File: src/rtl/arrow_pkg.sv
// Shared types and defaults for the arrow scheduler: direction codes,
// sequencer states and slot-count constants.
package arrow_pkg;

  typedef enum logic [1:0] {
    DIR_UP    = 2'd0,
    DIR_DOWN  = 2'd1,
    DIR_LEFT  = 2'd2,
    DIR_RIGHT = 2'd3
  } dir_e;

  typedef enum logic [1:0] {
    ST_IDLE  = 2'd0,
    ST_WAIT  = 2'd1,
    ST_FETCH = 2'd2,
    ST_ALLOC = 2'd3
  } state_e;

  localparam int DEF_NUM_SLOTS = 20;
  localparam int DEF_Y_W       = 10;
  localparam int SLOT_IDX_W    = 5;

endpackage

File: src/rtl/arrow_scheduler_slot_alloc.sv
// Lowest-index free slot finder: purely combinational priority encoder
// over the slot occupancy vector.
module slot_alloc
  import arrow_pkg::*;
#(
  parameter int NUM_SLOTS = DEF_NUM_SLOTS
) (
  input  logic [NUM_SLOTS-1:0]  active,
  output logic [SLOT_IDX_W-1:0] idx,
  output logic                  found
);

  // NOTE: outputs get defaults before the loop so no path leaves them
  // unassigned, which would otherwise infer a latch.
  always_comb begin
    idx   = '0;
    found = 1'b0;
    // Scan downwards so the last hit, the lowest free index, wins.
    for (int i = NUM_SLOTS - 1; i >= 0; i--) begin
      if (!active[i]) begin
        idx   = SLOT_IDX_W'(i);
        found = 1'b1;
      end
    end
  end

endmodule

File: src/rtl/arrow_scheduler.sv
// Arrow slot sequencer: spawns arrows from the pattern stream on a beat grid,
// moves active arrows each game tick and frees slots on hit or exit.
module arrow_scheduler
  import arrow_pkg::*;
#(
  parameter int NUM_SLOTS  = DEF_NUM_SLOTS,
  parameter int Y_W        = DEF_Y_W,
  parameter int BEAT_TICKS = 32,
  parameter int STEP       = 2,
  parameter int SPAWN_Y    = 0,
  parameter int EXIT_Y     = 480
) (
  input  logic                     clk,
  input  logic                     rst,
  input  logic                     enable,
  input  logic                     pat_valid,
  input  logic                     pat_rest,
  input  logic [1:0]               pat_dir,
  output logic                     pat_ready,
  input  logic                     hit_valid,
  input  logic [4:0]               hit_slot,
  output logic [NUM_SLOTS-1:0]     slot_active,
  output logic [2*NUM_SLOTS-1:0]   slot_dir,
  output logic [Y_W*NUM_SLOTS-1:0] slot_y,
  output logic                     spawn_pulse,
  output logic                     miss_pulse,
  output logic                     overflow_pulse,
  output logic                     beat_slip
);

  localparam int CNT_W = $clog2(BEAT_TICKS);

  state_e                  state_q, state_d;
  logic [CNT_W-1:0]        beat_cnt_q;
  logic                    tc, accept, do_alloc;
  logic                    lat_rest_q;
  dir_e                    lat_dir_q;

  logic [NUM_SLOTS-1:0]    active_q;
  logic [1:0]              dir_q [NUM_SLOTS];
  logic [Y_W-1:0]          y_q   [NUM_SLOTS];
  logic [Y_W:0]            y_inc [NUM_SLOTS];
  logic [NUM_SLOTS-1:0]    hit_vec, exit_vec;
  logic [SLOT_IDX_W-1:0]   free_idx;
  logic                    free_found;

  assign tc       = (beat_cnt_q == CNT_W'(BEAT_TICKS - 1));
  // pat_ready is cleared while paused, so the first cycle after a resume in
  // FETCH cannot accept; the handshake only completes on a visible ready.
  assign accept   = (state_q == ST_FETCH) && pat_ready && pat_valid;
  assign do_alloc = (state_q == ST_ALLOC) && !lat_rest_q;

  slot_alloc #(.NUM_SLOTS(NUM_SLOTS)) u_alloc (
    .active (active_q),
    .idx    (free_idx),
    .found  (free_found)
  );

  always_comb begin
    state_d = state_q;
    if (enable) begin
      unique case (state_q)
        ST_IDLE:  state_d = ST_WAIT;
        ST_WAIT:  if (tc) state_d = ST_FETCH;
        ST_FETCH: if (accept) state_d = ST_ALLOC;
        ST_ALLOC: state_d = ST_WAIT;
        default:  state_d = ST_IDLE;
      endcase
    end
  end

  // Exit is judged one bit wider than y so the sum cannot wrap below EXIT_Y.
  always_comb begin
    for (int i = 0; i < NUM_SLOTS; i++) begin
      y_inc[i]    = {1'b0, y_q[i]} + (Y_W + 1)'(STEP);
      hit_vec[i]  = hit_valid && active_q[i] && (hit_slot == SLOT_IDX_W'(i));
      exit_vec[i] = active_q[i] && (y_inc[i] >= (Y_W + 1)'(EXIT_Y));
    end
  end

  // NOTE: all state here uses non-blocking assignment so every flop samples
  // the pre-edge values regardless of statement order.
  always_ff @(posedge clk or negedge rst) begin
    if (!rst) begin
      state_q        <= ST_IDLE;
      beat_cnt_q     <= '0;
      pat_ready      <= 1'b0;
      lat_rest_q     <= 1'b0;
      lat_dir_q      <= DIR_UP;
      spawn_pulse    <= 1'b0;
      miss_pulse     <= 1'b0;
      overflow_pulse <= 1'b0;
      beat_slip      <= 1'b0;
    end else if (enable) begin
      state_q        <= state_d;
      beat_cnt_q     <= tc ? '0 : beat_cnt_q + CNT_W'(1);
      pat_ready      <= (state_d == ST_FETCH);
      if (accept) begin
        lat_rest_q <= pat_rest;
        lat_dir_q  <= dir_e'(pat_dir);
      end
      spawn_pulse    <= do_alloc && free_found;
      overflow_pulse <= do_alloc && !free_found;
      miss_pulse     <= |(exit_vec & ~hit_vec);
      beat_slip      <= (state_q == ST_FETCH) && tc && !accept;
    end else begin
      pat_ready      <= 1'b0;
      spawn_pulse    <= 1'b0;
      miss_pulse     <= 1'b0;
      overflow_pulse <= 1'b0;
      beat_slip      <= 1'b0;
    end
  end

  // NOTE: the slot arrays are plain flops rather than a RAM, so they take the
  // async reset and come up cleared like the rest of the state.
  always_ff @(posedge clk or negedge rst) begin
    if (!rst) begin
      active_q <= '0;
      for (int i = 0; i < NUM_SLOTS; i++) begin
        dir_q[i] <= '0;
        y_q[i]   <= '0;
      end
    end else if (enable) begin
      for (int i = 0; i < NUM_SLOTS; i++) begin
        if (hit_vec[i] || exit_vec[i]) begin
          active_q[i] <= 1'b0;
          y_q[i]      <= '0;
        end else if (active_q[i]) begin
          y_q[i] <= y_inc[i][Y_W-1:0];
        end else if (do_alloc && free_found && (free_idx == SLOT_IDX_W'(i))) begin
          active_q[i] <= 1'b1;
          y_q[i]      <= Y_W'(SPAWN_Y);
          dir_q[i]    <= lat_dir_q;
        end
      end
    end
  end

  assign slot_active = active_q;

  for (genvar g = 0; g < NUM_SLOTS; g++) begin : g_pack
    assign slot_dir[2*g +: 2]   = dir_q[g];
    assign slot_y[Y_W*g +: Y_W] = y_q[g];
  end

endmodule

File: config.mk
export PLATFORM = asap7
export DESIGN_NAME = arrow_scheduler
export DESIGN_NICKNAME = d
export VERILOG_FILES = /design/src/rtl/arrow_pkg.sv /design/src/rtl/arrow_scheduler_slot_alloc.sv /design/src/rtl/arrow_scheduler.sv
export SDC_FILE = /design/constraint.sdc
export NUM_CORES = 1
export LEC_CHECK = 0
export ABC_AREA = 1
export BUFFER_PORTS_ARGS = -buffer_cell BUFx2_ASAP7_75t_R
export CORE_MARGIN = 1
export CORE_UTILIZATION = 26
export CORNER = TC
export DETAILED_ROUTE_END_ITERATION = 7
export GPL_ROUTABILITY_DRIVEN = 0
export GPL_TIMING_DRIVEN = 0
export HOLD_SLACK_MARGIN = 3.0
export PLACE_DENSITY_LB_ADDON = 0.05
export SETUP_SLACK_MARGIN = 2.0
export SYNTH_ARGS = -nofsm -noshare
export SYNTH_HDL_FRONTEND = slang
export SYNTH_SLANG_ARGS = --single-unit
File: constraint.sdc
# times in ps, capacitances in fF
create_clock -name clk -period 1240 [get_ports clk]
set_clock_uncertainty 10 [all_clocks]
set_input_delay 248 -clock clk [delete_from_list [all_inputs] [get_ports clk]]
set_output_delay 248 -clock clk [all_outputs]
set_load 5 [all_outputs]
==> impl_metrics.prom, run 1 <==
# TYPE chip_impl_metric gauge
chip_impl_info{name="run_status",value="finished clean"} 1
chip_impl_metric{name="top_level_ports",unit=""} 278
chip_impl_info{name="synth_top_area_cell",value="DFFASRHQNx1"} 1
chip_impl_metric{name="vias_in_the_first_global_route",unit=""} 15600
chip_impl_metric{name="vias",unit=""} 17400
chip_impl_metric{name="dieWidth",unit="µm"} 31.5
chip_impl_metric{name="achievable_clock_frequency",unit="GHz"} 1.88
chip_impl_metric{name="cts.repair.resized",unit=""} 0
chip_impl_metric{name="antenna_cells",unit=""} 0
chip_impl_metric{name="grt_max_degree",unit=""} 84
chip_impl_metric{name="ys_warn_count",unit=""} 1
chip_impl_metric{name="dieHeight",unit="µm"} 31.5
chip_impl_metric{name="critical_path.max_stage_delay",unit="ps"} 83
chip_impl_metric{name="power.ir.vdd_worst",unit="µV"} 935
chip_impl_metric{name="post_synthesis_cell_type_count",unit=""} 47
chip_impl_metric{name="dp_cells",unit=""} 2580
chip_impl_metric{name="average_size_of_a_mapped_cell",unit="µm²"} 0.126
chip_impl_info{name="timing.rr.start",value="slot_active[18]"} 1
chip_impl_metric{name="setup_fix_bufs_post_cts",unit=""} 0
chip_impl_metric{name="cts_hold_buf",unit=""} 0
chip_impl_metric{name="cell_pwr_density",unit="nW/µm²"} 2590
chip_impl_metric{name="fp.dieArea",unit="µm²"} 995
chip_impl_metric{name="final_net_count",unit=""} 2340
chip_impl_info{name="setup.worst_path.end_class",value="primary output"} 1
chip_impl_metric{name="firstDrtPassIters",unit=""} 4
chip_impl_metric{name="seq_area_frac_synth",unit="%"} 39.3
chip_impl_metric{name="finalCritPeriodShare",unit="%"} 42.9
chip_impl_metric{name="rr_worst_depth",unit=""} 16
chip_impl_info{name="synth.cells.most_frequent",value="INVx1 (319), DFFASRHQNx1 (235), OAI21x1 (200)"} 1
chip_impl_metric{name="hold_ws",unit="ps"} 46.0
chip_impl_metric{name="numClockSinks",unit=""} 235
chip_impl_info{name="postSynth.topFlopCell",value="DFFASRHQNx1"} 1
chip_impl_metric{name="layout-drive-gt1-share",unit="%"} 24.7
chip_impl_metric{name="tns",unit="ps"} 0
chip_impl_metric{name="grt_overflow_total",unit=""} 0
chip_impl_metric{name="core_region_area",unit="µm²"} 868
chip_impl_metric{name="async_flop_share",unit="%"} 100
chip_impl_metric{name="tightestPinTransition",unit="ps"} 226
chip_impl_metric{name="critPathArrivalTime",unit="ps"} 274
chip_impl_metric{name="max_cap_violations",unit=""} 0
chip_impl_info{name="min_from",value="slot_y[115]"} 1
chip_impl_metric{name="num_rows",unit=""} 109
chip_impl_metric{name="setup_violations",unit=""} 0
chip_impl_metric{name="cts_max_path_buffers",unit=""} 3
chip_impl_metric{name="place_hpwl",unit="µm"} 5400
chip_impl_metric{name="ctsHtreeMaxLevel",unit=""} 1
chip_impl_info{name="critical_path_class",value="reg2out"} 1
chip_impl_metric{name="initial_core_util",unit="%"} 26.1
chip_impl_metric{name="wire_length_of_the_first_global_routing_pass",unit="µm"} 10000
chip_impl_info{name="worst_path_dominant_cell_family",value="buffers and inverters"} 1
chip_impl_metric{name="netlist_area_before_placement",unit="µm²"} 227
chip_impl_metric{name="io_buffers",unit=""} 236
chip_impl_metric{name="synthesis_stage_register_bit_count",unit=""} 235
chip_impl_metric{name="postSynthCellCount",unit=""} 1796
chip_impl_metric{name="worst_setup_hold_path_clk_slew",unit="ps"} 17
chip_impl_info{name="worst_hold_path.endpoint",value="slot_y[115]"} 1
chip_impl_metric{name="route.detailed.wl_per_inst",unit="µm"} 2.66
chip_impl_metric{name="cp_max_fo",unit=""} 7
chip_impl_metric{name="viasPerCell",unit=""} 6.67
chip_impl_metric{name="slew_headroom",unit="%"} 29.3
chip_impl_metric{name="clk-insertion-delay-late",unit="ps"} 90
chip_impl_metric{name="globalRouteTotalUtil",unit="%"} 8.19
chip_impl_info{name="regToRegEndpoint",value="slot_y[41]"} 1
chip_impl_metric{name="synth_top_area_share",unit="%"} 39.3
chip_impl_info{name="min-delay-path-class",value="reg2reg"} 1
chip_impl_metric{name="regArea",unit="µm²"} 89.1
chip_impl_metric{name="drt_wl_total",unit="µm"} 6950
chip_impl_metric{name="power.static_leakage",unit="µW"} 0.222
chip_impl_info{name="grt_setup_unrepaired",value="no"} 1
chip_impl_info{name="cp_slowest_cell",value="DFFASRHQNx1"} 1
chip_impl_metric{name="detailedRoute.firstIterationViolations",unit=""} 322
chip_impl_metric{name="period_needed",unit="ps"} 532
chip_impl_info{name="timing.critical_path.cells",value="INVx1, BUFx2"} 1
chip_impl_metric{name="min_path_cells",unit=""} 1
chip_impl_metric{name="area_growth",unit="%"} 20.1
chip_impl_info{name="tritoncts",value="done"} 1
chip_impl_info{name="post_synth_main_area_contributors",value="DFFASRHQNx1 (39%), OAI21x1 (10%), NAND2x1 (7.5%), INVx1 (6.1%), NOR2x1 (5.5%)"} 1
chip_impl_metric{name="remaining_design_rule_violation_count",unit=""} 0
chip_impl_metric{name="layout.cells.non_filler",unit=""} 2611
chip_impl_info{name="root_buffer",value="BUFx8"} 1
chip_impl_metric{name="crit_buf_inv",unit=""} 2
chip_impl_metric{name="final-hold-violation-count",unit=""} 0
chip_impl_info{name="critical_path.startpoint_type",value="flip-flop"} 1
chip_impl_metric{name="drv_slew",unit=""} 0
chip_impl_metric{name="critical_path_required",unit="ps"} 982
chip_impl_metric{name="multi_input_comb_area",unit="µm²"} 115
chip_impl_metric{name="cts-buffers-inserted",unit=""} 18
chip_impl_metric{name="antenna_left",unit=""} 0
chip_impl_info{name="synth_most_common_cell",value="INVx1"} 1
chip_impl_metric{name="filler_cell_count",unit=""} 4336
chip_impl_metric{name="reg2reg_slack",unit="ps"} 763
==> logic make-up (layout without fill, tap and decap cells) <==
logic type | count (synthesis) | after routing | share of synthesized area, %
XOR/XNOR | 40 | 40 | 2.83
AND/OR/NAND/NOR | 712 | 712 | 29.6
buffers and inverters | 431 | 700 | 10.1
other | 2 | 275 | 0.0386
flip-flops | 235 | 235 | 39.3
AO/OA/AOI/OAI | 375 | 375 | 18.1
adder cells (fa/ha/maj) | 1 | 1 | 0.0578
==> report_power, final <==
part | internal [µW] | leakage [µW] | switching [µW]
sequential | 198 | 0.0369 | 26.5
combinational | 95.3 | 0.174 | 170
clock | 121 | 0.0114 | 92.5
total | 415 | 0.222 | 290
==> cell usage in the layout (no fill, tap or decap), types with 86 or more instances in the layout <==
cell,instances
INVx1,319
BUFx2,309
AND3x1,105
AND2x2,87
DFFASRHQNx1,235
TIEHIx1,235
NOR2x1,143
AO21x1,86
NAND2x1,195
OAI21x1,200
==> worst max path at each step <==
stage                           endpoint  depth (start not counted)  slack (ps)           start
after floorplan                slot_y[8]                         10         743          enable
after global placement       slot_y[153]                          1         465             rst
after detailed placement       slot_y[8]                         10         683          enable
after CTS                 slot_active[8]                          2         702  slot_active[8]
after global routing      slot_active[8]                          2         696  slot_active[8]
final                     slot_active[8]                          2         708  slot_active[8]
==> worst reg2reg max path: stages (launching register included) <==
cell and delay, ps:
DFFASRHQNx1 60, BUFx6f 27, INVx3 20, AOI21x1 15, OAI21x1 17, AOI21x1 14, OAI21x1 18, AOI21x1 13
OAI21x1 16, AOI21x1 16, OAI21x1 25, AOI21x1 21, OAI21x1 43, NOR2x1 38, OAI21x1 54, INVx2 29
OAI21x1 17
==> per-layer routing <==
| metal | wire, µm | track usage [%] |
|---|---|---|
| M3 | 3270 | 16.3 |
| M2 | 3040 | 20.0 |
| M7 | 0 | 0 |
| M5 | 167 | 1.31 |
| M4 | 481 | 2.31 |
| M6 | 0 | 0 |
==> per-stage QoR <==
step / utilization [%] / instance area [µm²] / worst slack, ps / total power, µW
2_1_floorplan: - / 239 / 743 / 433
3_3_place_gp: 30.4 / 264 / 465 / 496
3_5_place_dp: 30.5 / 265 / 683 / 497
4_1_cts: 31.4 / 272 / 702 / 714
5_1_grt: 31.4 / 272 / 696 / 734
6_report: 31.4 / 272 / 708 / 705
==> flip-flops by register name (all words and copies together), names as in the netlist <==
signal and flops:
slot_y 160, beat_cnt_q 5, slot_active 20, state_q 2, lat_rest_q 1, beat_slip 1, spawn_pulse 1, slot_dir 40
miss_pulse 1, overflow_pulse 1, lat_dir_q 2, pat_ready 1
==> final cells by class <==
class	count	share of cell area [%]
clock buffer	27	2.61
sequential	235	32.7
timing repair buffer	238	6.67
multi-input combinational	1128	42.1
buffer	91	2.78
tie	275	4.42
tap	273	2.92
clock inverter	4	0.139
inverter	340	5.65
(Power assumes the default switching activity.)
==> run 2, diff against run 1 <==
clock period = 430 ps   (was 1240 ps; I/O delays follow)
==> impl_metrics.prom, run 2 (same netlist as run 1, synthesis figures left out) <==
# TYPE chip_impl_metric gauge
chip_impl_info{name="run_status",value="finished clean"} 1
chip_impl_metric{name="top_level_ports",unit=""} 278
chip_impl_metric{name="max_cap_violations",unit=""} 0
chip_impl_info{name="worst_setup_path_endpoint",value="slot_y[63]"} 1
chip_impl_metric{name="largest_register_ffs",unit=""} 160
chip_impl_info{name="top_cell_by_count_worst_path",value="OAI21x1"} 1
chip_impl_info{name="timing.rr.start",value="slot_active[18]"} 1
chip_impl_metric{name="hold_ws",unit="ps"} 10.5
chip_impl_metric{name="layout-drive-gt1-share",unit="%"} 29.0
chip_impl_metric{name="period_needed",unit="ps"} 430
chip_impl_metric{name="firstDrtPassIters",unit=""} 6
chip_impl_metric{name="vias_in_the_first_global_route",unit=""} 15800
chip_impl_metric{name="clk-insertion-delay-late",unit="ps"} 90
chip_impl_metric{name="ctsHtreeMaxLevel",unit=""} 1
chip_impl_info{name="tritoncts",value="done"} 1
chip_impl_metric{name="cts-buffers-inserted",unit=""} 18
chip_impl_info{name="critical_path.startpoint_type",value="flip-flop"} 1
chip_impl_metric{name="reg2reg_slack",unit="ps"} 0.04
chip_impl_metric{name="grt_max_degree",unit=""} 84
chip_impl_metric{name="dp_cells",unit=""} 2580
chip_impl_info{name="startpoint",value="slot_active[18]"} 1
chip_impl_metric{name="dieHeight",unit="µm"} 31.5
chip_impl_metric{name="dieWidth",unit="µm"} 31.5
chip_impl_metric{name="critical_path_cell_count",unit=""} 18
chip_impl_metric{name="placed_cell_area",unit="µm²"} 265
chip_impl_metric{name="worst_setup_hold_path_clk_slew",unit="ps"} 18
chip_impl_info{name="min-delay-path-class",value="in2async"} 1
chip_impl_metric{name="antenna_cells",unit=""} 0
chip_impl_metric{name="globalRouteTotalUtil",unit="%"} 8.28
chip_impl_metric{name="cts_max_path_buffers",unit=""} 3
chip_impl_metric{name="tns",unit="ps"} 0
chip_impl_metric{name="initial_core_util",unit="%"} 26.1
chip_impl_metric{name="place_hpwl",unit="µm"} 5400
chip_impl_metric{name="cp_max_fo",unit=""} 6
chip_impl_metric{name="finalInstanceArea",unit="µm²"} 284
chip_impl_metric{name="finalCritPeriodShare",unit="%"} 100
chip_impl_metric{name="critical_path.max_stage_delay",unit="ps"} 60
chip_impl_metric{name="detailedRoute.firstIterationViolations",unit=""} 314
chip_impl_metric{name="grt_overflow_total",unit=""} 0
chip_impl_metric{name="power.static_leakage",unit="µW"} 0.246
chip_impl_metric{name="crit_buf_inv",unit=""} 3
chip_impl_metric{name="critical_path_required",unit="ps"} 487
chip_impl_info{name="root_buffer",value="BUFx8"} 1
chip_impl_metric{name="achievable_clock_frequency",unit="GHz"} 2.33
chip_impl_metric{name="rr_worst_depth",unit=""} 18
chip_impl_metric{name="final-hold-violation-count",unit=""} 0
chip_impl_metric{name="num_rows",unit=""} 109
chip_impl_metric{name="fp.dieArea",unit="µm²"} 995
chip_impl_metric{name="vias",unit=""} 17800
chip_impl_metric{name="tightestPinTransition",unit="ps"} 214
chip_impl_info{name="cp_slowest_cell",value="DFFASRHQNx1"} 1
chip_impl_metric{name="slew_headroom",unit="%"} 33.0
chip_impl_info{name="worst_path_dominant_cell_family",value="compound AO/OA/AOI/OAI gates"} 1
chip_impl_metric{name="area_growth",unit="%"} 25.4
chip_impl_metric{name="critPathArrivalTime",unit="ps"} 487
chip_impl_metric{name="viasPerCell",unit=""} 6.60
chip_impl_info{name="timing.critical_path.cells",value="BUFx6f, BUFx6f, OAI21x1, AOI21x1, OAI21x1, AOI21x1, OAI21x1, AOI21x1, OAI21x1, AOI21x1, NOR2x1, NOR2x2, NAND2x2, NAND2x2, NAND2x2, BUFx6f, NAND2x1, OAI21x1"} 1
chip_impl_metric{name="drv_slew",unit=""} 0
chip_impl_metric{name="layout.cells.non_filler",unit=""} 2694
chip_impl_metric{name="io_buffers",unit=""} 236
chip_impl_metric{name="final_net_count",unit=""} 2423
chip_impl_metric{name="numClockSinks",unit=""} 235
chip_impl_metric{name="route.detailed.wl_per_inst",unit="µm"} 2.62
chip_impl_metric{name="core_region_area",unit="µm²"} 868
chip_impl_metric{name="power.ir.vdd_worst",unit="µV"} 2710
chip_impl_metric{name="remaining_design_rule_violation_count",unit=""} 0
chip_impl_info{name="critical_path_class",value="reg2reg"} 1
chip_impl_info{name="layout.cells.most_common_list",value="INVx1 (312), BUFx2 (307), DFFASRHQNx1 (235), TIEHIx1 (235), OAI21x1 (200)"} 1
chip_impl_metric{name="drt_wl_total",unit="µm"} 7070
chip_impl_metric{name="setup_violations",unit=""} 0
chip_impl_info{name="layout_commonest_cell",value="INVx1"} 1
chip_impl_metric{name="antenna_left",unit=""} 0
chip_impl_info{name="regToRegEndpoint",value="slot_y[63]"} 1
chip_impl_metric{name="wire_length_of_the_first_global_routing_pass",unit="µm"} 10100
chip_impl_info{name="setup.worst_path.end_class",value="flip-flop"} 1
chip_impl_metric{name="cell_pwr_density",unit="nW/µm²"} 7340
chip_impl_info{name="grt_setup_unrepaired",value="yes"} 1
==> run 2: changes by cell type in the layout (fill, tap and decap cells not counted), sizes merged <==
| cell | previous run | this run |
|---|---|---|
| BUF | 356 | 439 |
==> run 2: worst reg2reg max path, stage delays in order (launching register included) <==
cell,delay [ps]
DFFASRHQNx1,60
BUFx6f,26
BUFx6f,21
OAI21x1,15
AOI21x1,13
OAI21x1,16
AOI21x1,14
OAI21x1,16
AOI21x1,12
OAI21x1,18
AOI21x1,16
NOR2x1,24
NOR2x2,31
NAND2x2,24
NAND2x2,12
NAND2x2,24
BUFx6f,32
NAND2x1,14
OAI21x1,10
==> run 2: report_power, final <==
group,switching [µW],total (µW),leakage (µW),internal (µW)
clock network,267,616,0.0114,349
registers,75.4,648,0.0369,572
logic,511,825,0.197,314
==> run 2: worst min path at each step <==
stage | startpoint | end | slack (ps) | cells after the start
2_1_floorplan | slot_y[115] | slot_y[115] | 45 | 1
3_3_place_gp | slot_y[135] | slot_y[135] | 46 | 1
3_5_place_dp | slot_y[137] | slot_y[137] | 47 | 1
4_1_cts | pat_dir[1] | lat_dir_q[1] | 4 | 2
5_1_grt | pat_rest | lat_rest_q | 4 | 2
6_report | rst | slot_y[14] | 10 | 2
==> run 2: what timing repair did <==
item / in CTS / in global routing
hold buffers: 1 / 1
setup buffers: 43 / 32
resized for setup: 35 / 60
endpoints found under the hold margin: 16 / 1
gates cloned: 3 / 3
pin swaps: 37 / 58
endpoints found under the setup margin: 165 / 164
==> run 2: layout make-up <==
type	count	area, µm²
Buffer	91	8.00
Clock buffer	27	7.10
Clock inverter	4	0.379
Fill cell	4394	583
Inverter	340	15.7
Multi-Input combinational cell	1128	117
Sequential cell	235	89.1
Tap cell	273	7.96
Tie cell	275	12.0
Timing Repair Buffer	321	27.2
==> run 2: metal layers <==
metal | track usage [%] | routed length [µm]
M3 | 16.6 | 3370
M2 | 20.1 | 3020
M4 | 2.38 | 512
M5 | 1.31 | 166
M6 | 0 | 0
M7 | 0 | 0
==> run 2: stage by stage <==
stage | worst slack, ps | power, µW | utilization, %
floorplan | 10.2 | 1250 | -
CTS | -9.80 | 2090 | 32.1
global placement | -183 | 1430 | 30.4
detailed placement | -43.3 | 1430 | 30.5
global route | -16.4 | 2170 | 32.8
finish | 0.0360 | 2090 | 32.8
